File: src/rtl/riscv_defines.sv
// Shared RISC-V widths, multiply opcodes and the multiply-arbiter state type.
package riscv_defines;

  localparam int XLEN         = 32;
  localparam int ALU_OP_WIDTH = 7;

  localparam logic [ALU_OP_WIDTH-1:0] ALU_MUL    = 7'b0110000;
  localparam logic [ALU_OP_WIDTH-1:0] ALU_MULH   = 7'b0110001;
  localparam logic [ALU_OP_WIDTH-1:0] ALU_MULHSU = 7'b0110010;
  localparam logic [ALU_OP_WIDTH-1:0] ALU_MULHU  = 7'b0110011;

  typedef enum logic [1:0] {
    IDLE  = 2'd0,
    ISSUE = 2'd1,
    WAIT  = 2'd2,
    DRAIN = 2'd3
  } mul_arb_state_t;

endpackage

File: src/rtl/asa_riscv_rr_arb2.sv
// Two-way round-robin picker; ptr names the requester granted last.
module asa_riscv_rr_arb2 (
  input  logic [1:0] req,
  input  logic       advance,
  input  logic       ptr,
  output logic [1:0] gnt,
  output logic       ptr_nxt
);

  always_comb begin
    gnt = 2'b00;
    case (req)
      2'b01:   gnt = 2'b01;
      2'b10:   gnt = 2'b10;
      2'b11:   gnt = ptr ? 2'b01 : 2'b10;
      default: gnt = 2'b00;
    endcase
  end

  assign ptr_nxt = advance ? gnt[1] : ptr;

endmodule

File: src/rtl/asa_riscv_mul_arb.sv
// Arbitrates two requesters onto one shared multiplier, one operation in flight,
// with flush, timeout abort and per-owner response routing.
module asa_riscv_mul_arb
  import riscv_defines::*;
#(
  parameter int TIMEOUT = 15
) (
  input  logic                    clk,
  input  logic                    rstn,
  input  logic                    r0_vld,
  output logic                    r0_rdy,
  input  logic [ALU_OP_WIDTH-1:0] r0_op,
  input  logic [XLEN-1:0]         r0_opA,
  input  logic [XLEN-1:0]         r0_opB,
  output logic                    r0_rsp_vld,
  output logic [XLEN-1:0]         r0_rsp_r,
  input  logic                    r1_vld,
  output logic                    r1_rdy,
  input  logic [ALU_OP_WIDTH-1:0] r1_op,
  input  logic [XLEN-1:0]         r1_opA,
  input  logic [XLEN-1:0]         r1_opB,
  output logic                    r1_rsp_vld,
  output logic [XLEN-1:0]         r1_rsp_r,
  input  logic                    flush,
  output logic                    mul_vld,
  output logic [ALU_OP_WIDTH-1:0] mul_op,
  output logic [XLEN-1:0]         mul_opA,
  output logic [XLEN-1:0]         mul_opB,
  input  logic                    mul_busy,
  input  logic                    mul_bubble,
  input  logic [XLEN-1:0]         mul_r,
  output logic                    timeout_err
);

  localparam int CNT_W = ($clog2(TIMEOUT + 1) > 4) ? $clog2(TIMEOUT + 1) : 4;
  localparam logic [CNT_W-1:0] CNT_MAX = CNT_W'(TIMEOUT);

  mul_arb_state_t          state_q, state_d;
  logic [CNT_W-1:0]        cnt_q, cnt_d;
  logic [ALU_OP_WIDTH-1:0] op_q, op_d;
  logic [XLEN-1:0]         opa_q, opa_d, opb_q, opb_d;
  logic                    owner_q, owner_d;
  logic                    ptr_q, ptr_d;
  logic [1:0]              rsp_vld_q, rsp_vld_d;
  logic [XLEN-1:0]         rsp_r_q, rsp_r_d;
  logic                    err_q, err_d;
  logic [1:0]              req, gnt;
  logic                    hs;

  assign req = (state_q == IDLE && !flush) ? {r1_vld, r0_vld} : 2'b00;
  assign hs  = |gnt;

  asa_riscv_rr_arb2 u_rr (
    .req     (req),
    .advance (hs),
    .ptr     (ptr_q),
    .gnt     (gnt),
    .ptr_nxt (ptr_d)
  );

  always_comb begin
    state_d   = state_q;
    cnt_d     = cnt_q;
    op_d      = op_q;
    opa_d     = opa_q;
    opb_d     = opb_q;
    owner_d   = owner_q;
    rsp_vld_d = 2'b00;
    rsp_r_d   = rsp_r_q;
    err_d     = err_q;
    mul_vld   = 1'b0;
    case (state_q)
      IDLE: begin
        if (hs) begin
          op_d    = gnt[1] ? r1_op  : r0_op;
          opa_d   = gnt[1] ? r1_opA : r0_opA;
          opb_d   = gnt[1] ? r1_opB : r0_opB;
          owner_d = gnt[1];
          state_d = ISSUE;
        end
      end
      ISSUE: begin
        if (flush) begin
          state_d = IDLE;
        end else if (!mul_busy) begin
          mul_vld = 1'b1;
          cnt_d   = '0;
          state_d = WAIT;
        end
      end
      WAIT: begin
        // A result arriving together with flush is dropped; the multiplier is already done.
        if (!mul_bubble) begin
          if (!flush) begin
            rsp_vld_d[owner_q] = 1'b1;
            rsp_r_d            = mul_r;
          end
          state_d = IDLE;
        end else if (flush) begin
          cnt_d   = '0;
          state_d = DRAIN;
        end else if (cnt_q == CNT_MAX) begin
          err_d              = 1'b1;
          rsp_vld_d[owner_q] = 1'b1;
          rsp_r_d            = '0;
          state_d            = IDLE;
        end else begin
          cnt_d = cnt_q + 1'b1;
        end
      end
      DRAIN: begin
        if (!mul_bubble) begin
          state_d = IDLE;
        end else if (cnt_q == CNT_MAX) begin
          err_d   = 1'b1;
          state_d = IDLE;
        end else begin
          cnt_d = cnt_q + 1'b1;
        end
      end
      default: state_d = IDLE;
    endcase
  end

  always_ff @(posedge clk or negedge rstn) begin
    if (!rstn) begin
      state_q   <= IDLE;
      cnt_q     <= '0;
      op_q      <= '0;
      opa_q     <= '0;
      opb_q     <= '0;
      owner_q   <= 1'b0;
      ptr_q     <= 1'b1;
      rsp_vld_q <= 2'b00;
      rsp_r_q   <= '0;
      err_q     <= 1'b0;
    end else begin
      state_q   <= state_d;
      cnt_q     <= cnt_d;
      op_q      <= op_d;
      opa_q     <= opa_d;
      opb_q     <= opb_d;
      owner_q   <= owner_d;
      ptr_q     <= ptr_d;
      rsp_vld_q <= rsp_vld_d;
      rsp_r_q   <= rsp_r_d;
      err_q     <= err_d;
    end
  end

  assign r0_rdy      = gnt[0];
  assign r1_rdy      = gnt[1];
  assign r0_rsp_vld  = rsp_vld_q[0];
  assign r1_rsp_vld  = rsp_vld_q[1];
  assign r0_rsp_r    = rsp_vld_q[0] ? rsp_r_q : '0;
  assign r1_rsp_r    = rsp_vld_q[1] ? rsp_r_q : '0;
  assign mul_op      = op_q;
  assign mul_opA     = opa_q;
  assign mul_opB     = opb_q;
  assign timeout_err = err_q;

endmodule
File: config.mk
export PLATFORM = ihp-sg13g2
export DESIGN_NAME = asa_riscv_mul_arb
export DESIGN_NICKNAME = d
export VERILOG_FILES = /design/src/rtl/riscv_defines.sv /design/src/rtl/asa_riscv_rr_arb2.sv /design/src/rtl/asa_riscv_mul_arb.sv
export SDC_FILE = /design/constraint.sdc
export NUM_CORES = 1
export LEC_CHECK = 0
export BUFFER_PORTS_ARGS = -buffer_cell sg13g2_buf_2
export CAP_MARGIN = 25
export CORE_ASPECT_RATIO = 1.75
export CORE_MARGIN = 20
export CORE_UTILIZATION = 38
export DETAILED_ROUTE_END_ITERATION = 16
export PLACE_DENSITY = 0.66
export SLEW_MARGIN = 20
export SYNTH_ARGS = -nofsm -noshare
export SYNTH_HDL_FRONTEND = slang
export SYNTH_SLANG_ARGS = --single-unit
File: constraint.sdc
create_clock -name clk -period 3.46 [get_ports clk]
set_clock_uncertainty 0.15 [all_clocks]
set_input_delay 0 -clock clk [delete_from_list [all_inputs] [get_ports clk]]
set_output_delay 0 -clock clk [all_outputs]
set_load 0.005 [all_outputs]
==> results_dict.tcl, run 1 <==
set metrics [dict create \
    critPathKind "flop to flop" \
    synthToLayoutAreaGrowth_pct 72.66 \
    grt_pass1_vias 6198 \
    taps 0 \
    cts_max_level 5 \
    p_int_mw 4.497 \
    initial_utilization 0.3897 \
    drv_fanout 1 \
    post-route-min-period_ps 2140 \
    wire_per_inst_um 29.13 \
    swShare 0.1994 \
    synth_largest_type_area_fraction 0.5309 \
    num_vias 5990 \
    stdcell_count 1134 \
    start_kind "flop" \
    dieArea_um2 43120 \
    syn-cell-area_um2 10520 \
    nNetsFinal 1303 \
    synth_top_area_cell "dfrbpq_1" \
    slew_headroom 0.8076 \
    p_clk_frac 0.340 \
    globalplace.congestion 0.6332 \
    io_pins 322 \
    insertion_delay_ps 360 \
    finalSetupViolations 0 \
    violations "max-fanout violations" \
    cp.buffers_inverters 4 \
    cts_tree "built" \
    viasPerCell 5.282 \
    path_cells "nand2b_1 > nand2_1 > buf_1 > buf_1 > buf_1 > mux2_1 > dlygate4sd3_1 > mux2_1" \
    drcViolationCount 0 \
    cts_buffers 49 \
    antenna_found_initial 0 \
    synth_nets 701 \
    overflow 0 \
    synthCells 520 \
    grt_usage 0.09870 \
    slowest_delay_ps 390 \
    peakVddDrop_mv 3.550 \
    post-route-period-util 0.6184 \
    clk_pin_slew_worst_paths_ps 20 \
    diodes 0 \
    drive_gt1_frac 0.3545 \
    clock_sinks 114 \
    status "complete, but fails checks" \
    crit_required_ps 3550 \
    hpwl_mm 22.68 \
    p_switching_mw 1.120 \
    grt_max_degree 17 \
    crit_path_end_kind "flop" \
    crit_top_cell "buf_1" \
    die_h_um 260.1 \
    crit_family "buffers and inverters" \
    grt_pass1_wl_mm 47.33 \
    drt_iter0_markers 290 \
    cts_root_buf "buf_8" \
    drt-pass1-iter-count 4 \
    fin_setup_tns_ps 0 \
    cp_max_fo 8 \
    cp.arrival_ps 2230 \
    synthTopCellsByCount "114 x dfrbpq_1, 109 x mux2_1, 65 x and2_1" \
    coreArea_um2 26990 \
    worst_hold_path_type "input port to flop" \
    port_buffers 321 \
    tightestPinTransition_ps 482.3 \
    ys_seq_area_frac 0.5309 \
    clk_path_buf_depth 3 \
    pwr_density_cell_nw_per_um2 309.2 \
    cap_violations 0 \
    synth_top_flop_cell "dfrbpq_1" \
    ys_warn_count 1 \
    synthDistinctLibCells 25 \
    synth_area_leaders "dfrbpq_1 53%, mux2_1 19%, and2_1 5.6%, buf_8 4.7%, nand2_2 3.1%" \
    syn_area_per_cell_um2 20.23 \
    cts_resized 0 \
    postRouteAntennaNets 0 \
    leakagePower_nw 769.3 \
    combPwrFrac 0.190 \
    hold_viol_final 0 \
    die_width_um 165.8 \
    drt-total-wl_mm 33.03 \
    synth.most_common_cell "dfrbpq_1" \
    dp_cells 862 \
    row_count 57 \
    rsz0062_at_grt "false" \
    drv_slew 0 \
    critPathSlowestCell "dlygate4sd3_1" \
    p_seq_frac 0.470 \
    timing.fmax_ghz 0.4673 \
    synth.ff_latch_count 114 \
]
state kept, by name, summed over array words and instances, names as in the netlist:
name,count
cnt_q,4
mul_op,7
mul_opA,32
mul_opB,32
owner_q,1
ptr_q,1
rsp_r_q,32
rsp_vld_q,2
state_q,2
timeout_err,1
final timing paths:
check | from | end | slack, ps | cells after the start
hold / removal | mul_r[31] | rsp_r_q[31] | 30 | 4
max in group asynchronous | rstn | rsp_r_q[25] | 2320 | 5
min in group asynchronous | rstn | mul_opB[28] | 90 | 2
setup / recovery | ptr_q | mul_opB[29] | 1320 | 8
setup reg to reg | ptr_q | mul_opB[29] | 1320 | 8
hold reg to reg | owner_q | rsp_vld_q[0] | 120 | 1
layout by cell type, fill, tap and decap left out, types with 3 or more instances in the layout:
| master | Yosys | routed |
|---|---|---|
| nor2_1 | 4 | 4 |
| nand2_2 | 30 | 30 |
| buf_16 | 1 | 16 |
| dlygate4sd3_1 | 0 | 209 |
| buf_1 | 8 | 57 |
| dfrbpq_1 | 114 | 114 |
| nand2_1 | 43 | 43 |
| a21oi_1 | 6 | 6 |
| mux2_1 | 109 | 109 |
| or2_1 | 4 | 4 |
| inv_1 | 36 | 50 |
| buf_8 | 21 | 33 |
| and2_1 | 65 | 65 |
| buf_2 | 2 | 321 |
| a21o_1 | 3 | 3 |
| nand2b_1 | 6 | 6 |
| o21ai_1 | 34 | 34 |
| a22oi_1 | 19 | 19 |
cell families after synthesis:
kind of cell,synth area share
AO/OA/AOI/OAI,0.05771
buffers and inverters,0.08279
flip-flops,0.5309
multiplexers,0.1880
AND/OR/NAND/NOR,0.1406
layer usage:
metal	up-vias	track usage	routed length, µm
Metal5	-	0	5
Metal4	2	0.002073	1337
Metal3	183	0.1533	14300
Metal2	2764	0.2509	17390
Metal1	3041	-	-
area by class of cell:
| class | count | area [µm²] |
|---|---|---|
| flip-flops and latches | 114 | 5585 |
| clock buffers | 49 | 1504 |
| clock inverters | 14 | 76.20 |
| inverters | 36 | 196.0 |
| fillers | 1160 | 8829 |
| repair buffers | 587 | 6739 |
| multi-input cells | 334 | 4064 |
power by group through the flow:
stage / registers [mW] / clock network, mW / logic (mW)
after floorplan: 2.59 / 0 / 0.443
after global placement: 2.63 / 0 / 0.817
after detailed placement: 2.64 / 0 / 0.822
after CTS: 2.63 / 1.93 / 1.02
after global routing: 2.68 / 2.00 / 1.16
final: 2.64 / 1.91 / 1.07
timing repair:
action | CTS | global route
hold endpoints to repair | 128 | 14
hold buffers | 186 | 23
setup buffers | 0 | 0
setup endpoints to repair | 0 | 0
worst reg2reg max path, delay by kind of cell (launching register included):
kind          cells  stage delay, ps
mux               2             320
flops             1             180
buf+inv           4            1080
simple gates      2             290
per-stage QoR:
stage	area [µm²]	power [mW]	utilization	hold slack, ps	setup WS (ps)
2_1_floorplan	10520	3.036	-	-61.33	2359
3_3_place_gp	13170	3.450	0.4879	7.615	1740
3_5_place_dp	13170	3.461	0.4879	10.89	1699
4_1_cts	17790	5.583	0.6590	-222.9	1304
5_1_grt	18160	5.837	0.6729	8.089	1146
6_report	18160	5.617	0.6729	26.75	1320
(Power assumes the default switching activity.)
==> inputs of run 2 (changes only) <==
- ABC_AREA: not set -> 1
- clock period: 3.46 -> 1.9 ns (I/O delays scaled with it)
==> run 2 against run 1 <==
Compared with the run above: the flow still finishes with violations (max-fanout violations); via count up 36%; synthesized cell count up 65%; die area up 12%; total power up 110%; register-to-register slack worse by 1200 ps; final cell count up 33%; global-route usage up 1.4 points; critical path depth unchanged; critical endpoint is now mul_opB[11].
==> results_dict.tcl, run 2 <==
set metrics [dict create \
    status "complete, but fails checks" \
    violations "max-fanout violations" \
    leakagePower_nw 898.6 \
    synthDistinctLibCells 21 \
    pwr_density_cell_nw_per_um2 591.8 \
    drt_iter0_markers 498 \
    start_kind "flop" \
    synth_xor_area_frac 0 \
    synth_compound_area_frac 0.03735 \
    synth_top_flop_cell "dfrbpq_1" \
    reg2reg_slack_ps 100 \
    layout_commonest_cell "buf_2" \
    stdcell_count 1511 \
    postRouteAntennaNets 0 \
    crit_path_end_kind "flop" \
    synthToLayoutAreaGrowth_pct 66.72 \
    fin_area_um2 20090 \
    dp_cells 1233 \
    r2r.worst_path.cells 8 \
    post-route-period-util 0.9487 \
    synthMuxAreaShare 0 \
    globalplace.congestion 0.6182 \
    drv_slew 0 \
    synth_top_area_cell "dfrbpq_1" \
    synthCells 859 \
    viasPerCell 5.396 \
    clk_pin_slew_worst_paths_ps 20 \
    synth_largest_type_area_fraction 0.4636 \
    synth_nets 1040 \
    cts_max_level 5 \
    timing.fmax_ghz 0.5548 \
    die_h_um 275.5 \
    cp-startpoint "state_q[0]" \
    cp_max_fo 8 \
    synth-simple-area-share 0.3646 \
    clock_sinks 114 \
    antenna_found_initial 0 \
    layout_common_cells "339 x buf_2, 282 x nand2_1, 211 x dlygate4sd3_1" \
    cts_root_buf "buf_8" \
    diodes 0 \
    coreArea_um2 30990 \
    row_count 61 \
    slowest_delay_ps 380 \
    cts_tree "built" \
    tightestPinTransition_ps 295.5 \
    timing.rr.start "state_q[0]" \
    syn-cell-area_um2 12050 \
    hold_viol_final 0 \
    insertion_delay_ps 370 \
    post-route-min-period_ps 1803 \
    synth_comb_area_leader "simple AND/OR/NAND/NOR gates" \
    fin_util 0.6481 \
    syn_area_per_cell_um2 14.03 \
    overflow 0 \
    nNetsFinal 1680 \
    endpoint "mul_opB[11]" \
    r2r-end "mul_opB[11]" \
    synth.most_common_cell "nand2_1" \
    crit_required_ps 1990 \
    clk_path_buf_depth 3 \
    drt-total-wl_mm 40.47 \
    drcViolationCount 0 \
    drv_fanout 1 \
    die_width_um 174.6 \
    ys_warn_count 1 \
    finalPower_mw 11.89 \
    synthTopCellsByCount "282 x nand2_1, 129 x inv_1, 114 x dfrbpq_1" \
    finalSetupViolations 0 \
    hpwl_mm 27.59 \
    cts_buffers 49 \
    synth_area_leaders "dfrbpq_1 46%, nand2_1 17%, nand3_1 7.1%, nand2b_2 6.1%, inv_1 5.8%" \
    cp.arrival_ps 1900 \
    path_cells "nor3_2 > buf_1 > buf_2 > buf_1 > nand4_1 > nand3_1 > dlygate4sd3_1 > nand2_1" \
    io_pins 322 \
    peakVddDrop_mv 11.96 \
    drive_gt1_frac 0.2978 \
    ys_seq_area_frac 0.4636 \
    initial_utilization 0.3888 \
    critPathKind "flop to flop" \
    grt_pass1_vias 8366 \
    cap_violations 0 \
    crit_top_cell "buf_1" \
    worst_hold_path_type "input port to flop" \
    critPathSlowestCell "dlygate4sd3_1" \
    grt_max_degree 17 \
    drt-pass1-iter-count 5 \
    placed_area_um2 14990 \
    synth.ff_latch_count 114 \
    taps 0 \
    dieArea_um2 48110 \
    grt_pass1_wl_mm 61.21 \
    port_buffers 321 \
    slew_headroom 0.8822 \
    grt_usage 0.1126 \
    worst_hold_path.num_cells 4 \
    wire_per_inst_um 26.79 \
    num_vias 8153 \
]
==> run 2: layer usage <==
layer	global-route usage	routed length [µm]	vias up	share of wire
Metal5	0	56	-	0.0014
Metal3	0.1766	18240	345	0.45
Metal2	0.2817	20160	3729	0.50
Metal1	-	-	4073	-
Metal4	0.004095	2017	6	0.050
==> run 2: logic make-up after synthesis <==
kind of cell,after synthesis
AOI/OAI and AO/OA,49
buffers and inverters,196
DFF,114
and+or+nand+nor,500
==> run 2: worst max-delay path: cells and delay by family, from the launching register on <==
kind	cells	cell delay, ps
and+or+nand+nor	4	440
DFF	1	240
buffers and inverters	4	860
==> run 2: worst min path at each step <==
stage	start	end	slack, ps
after detailed placement	mul_r[27]	rsp_r_q[27]	30
after CTS	r0_op[1]	mul_op[1]	10
final	mul_r[25]	rsp_r_q[25]	40
after global placement	mul_r[0]	rsp_r_q[0]	30
after global routing	mul_r[25]	rsp_r_q[25]	20
after floorplan	mul_busy	mul_vld	-120
==> run 2: through the flow <==
stage,TNS [ps],worst slack (ps),hold WS [ps]
floorplan,0,700.1,-122.8
global placement,0,365.6,27.18
detailed placement,0,269.0,29.00
CTS,0,14.86,13.16
global route,-20.74,-12.39,16.82
finish,0,97.48,40.61
==> run 2: what timing repair did <==
action | in CTS | in global routing
hold buffers | 211 | 0
endpoints found under the setup margin | 0 | 40
gates resized for setup | 0 | 12
hold endpoints to repair | 133 | 0
setup buffers | 0 | 4
==> run 2: area by class of cell <==
type / count / area, µm²
Inverter: 131 / 723.9
Clock buffer: 49 / 1504
Timing Repair Buffer: 654 / 7354
Fill cell: 1420 / 10900
Sequential cell: 114 / 5585
Multi-Input combinational cell: 549 / 4843
Clock inverter: 14 / 76.20
==> run 2: power breakdown <==
part,internal [mW],switching (mW),total (mW)
combinational,1.72,1.47,3.19
clock,2.51,0.994,3.51
sequential,4.74,0.444,5.19
total,8.97,2.91,11.9
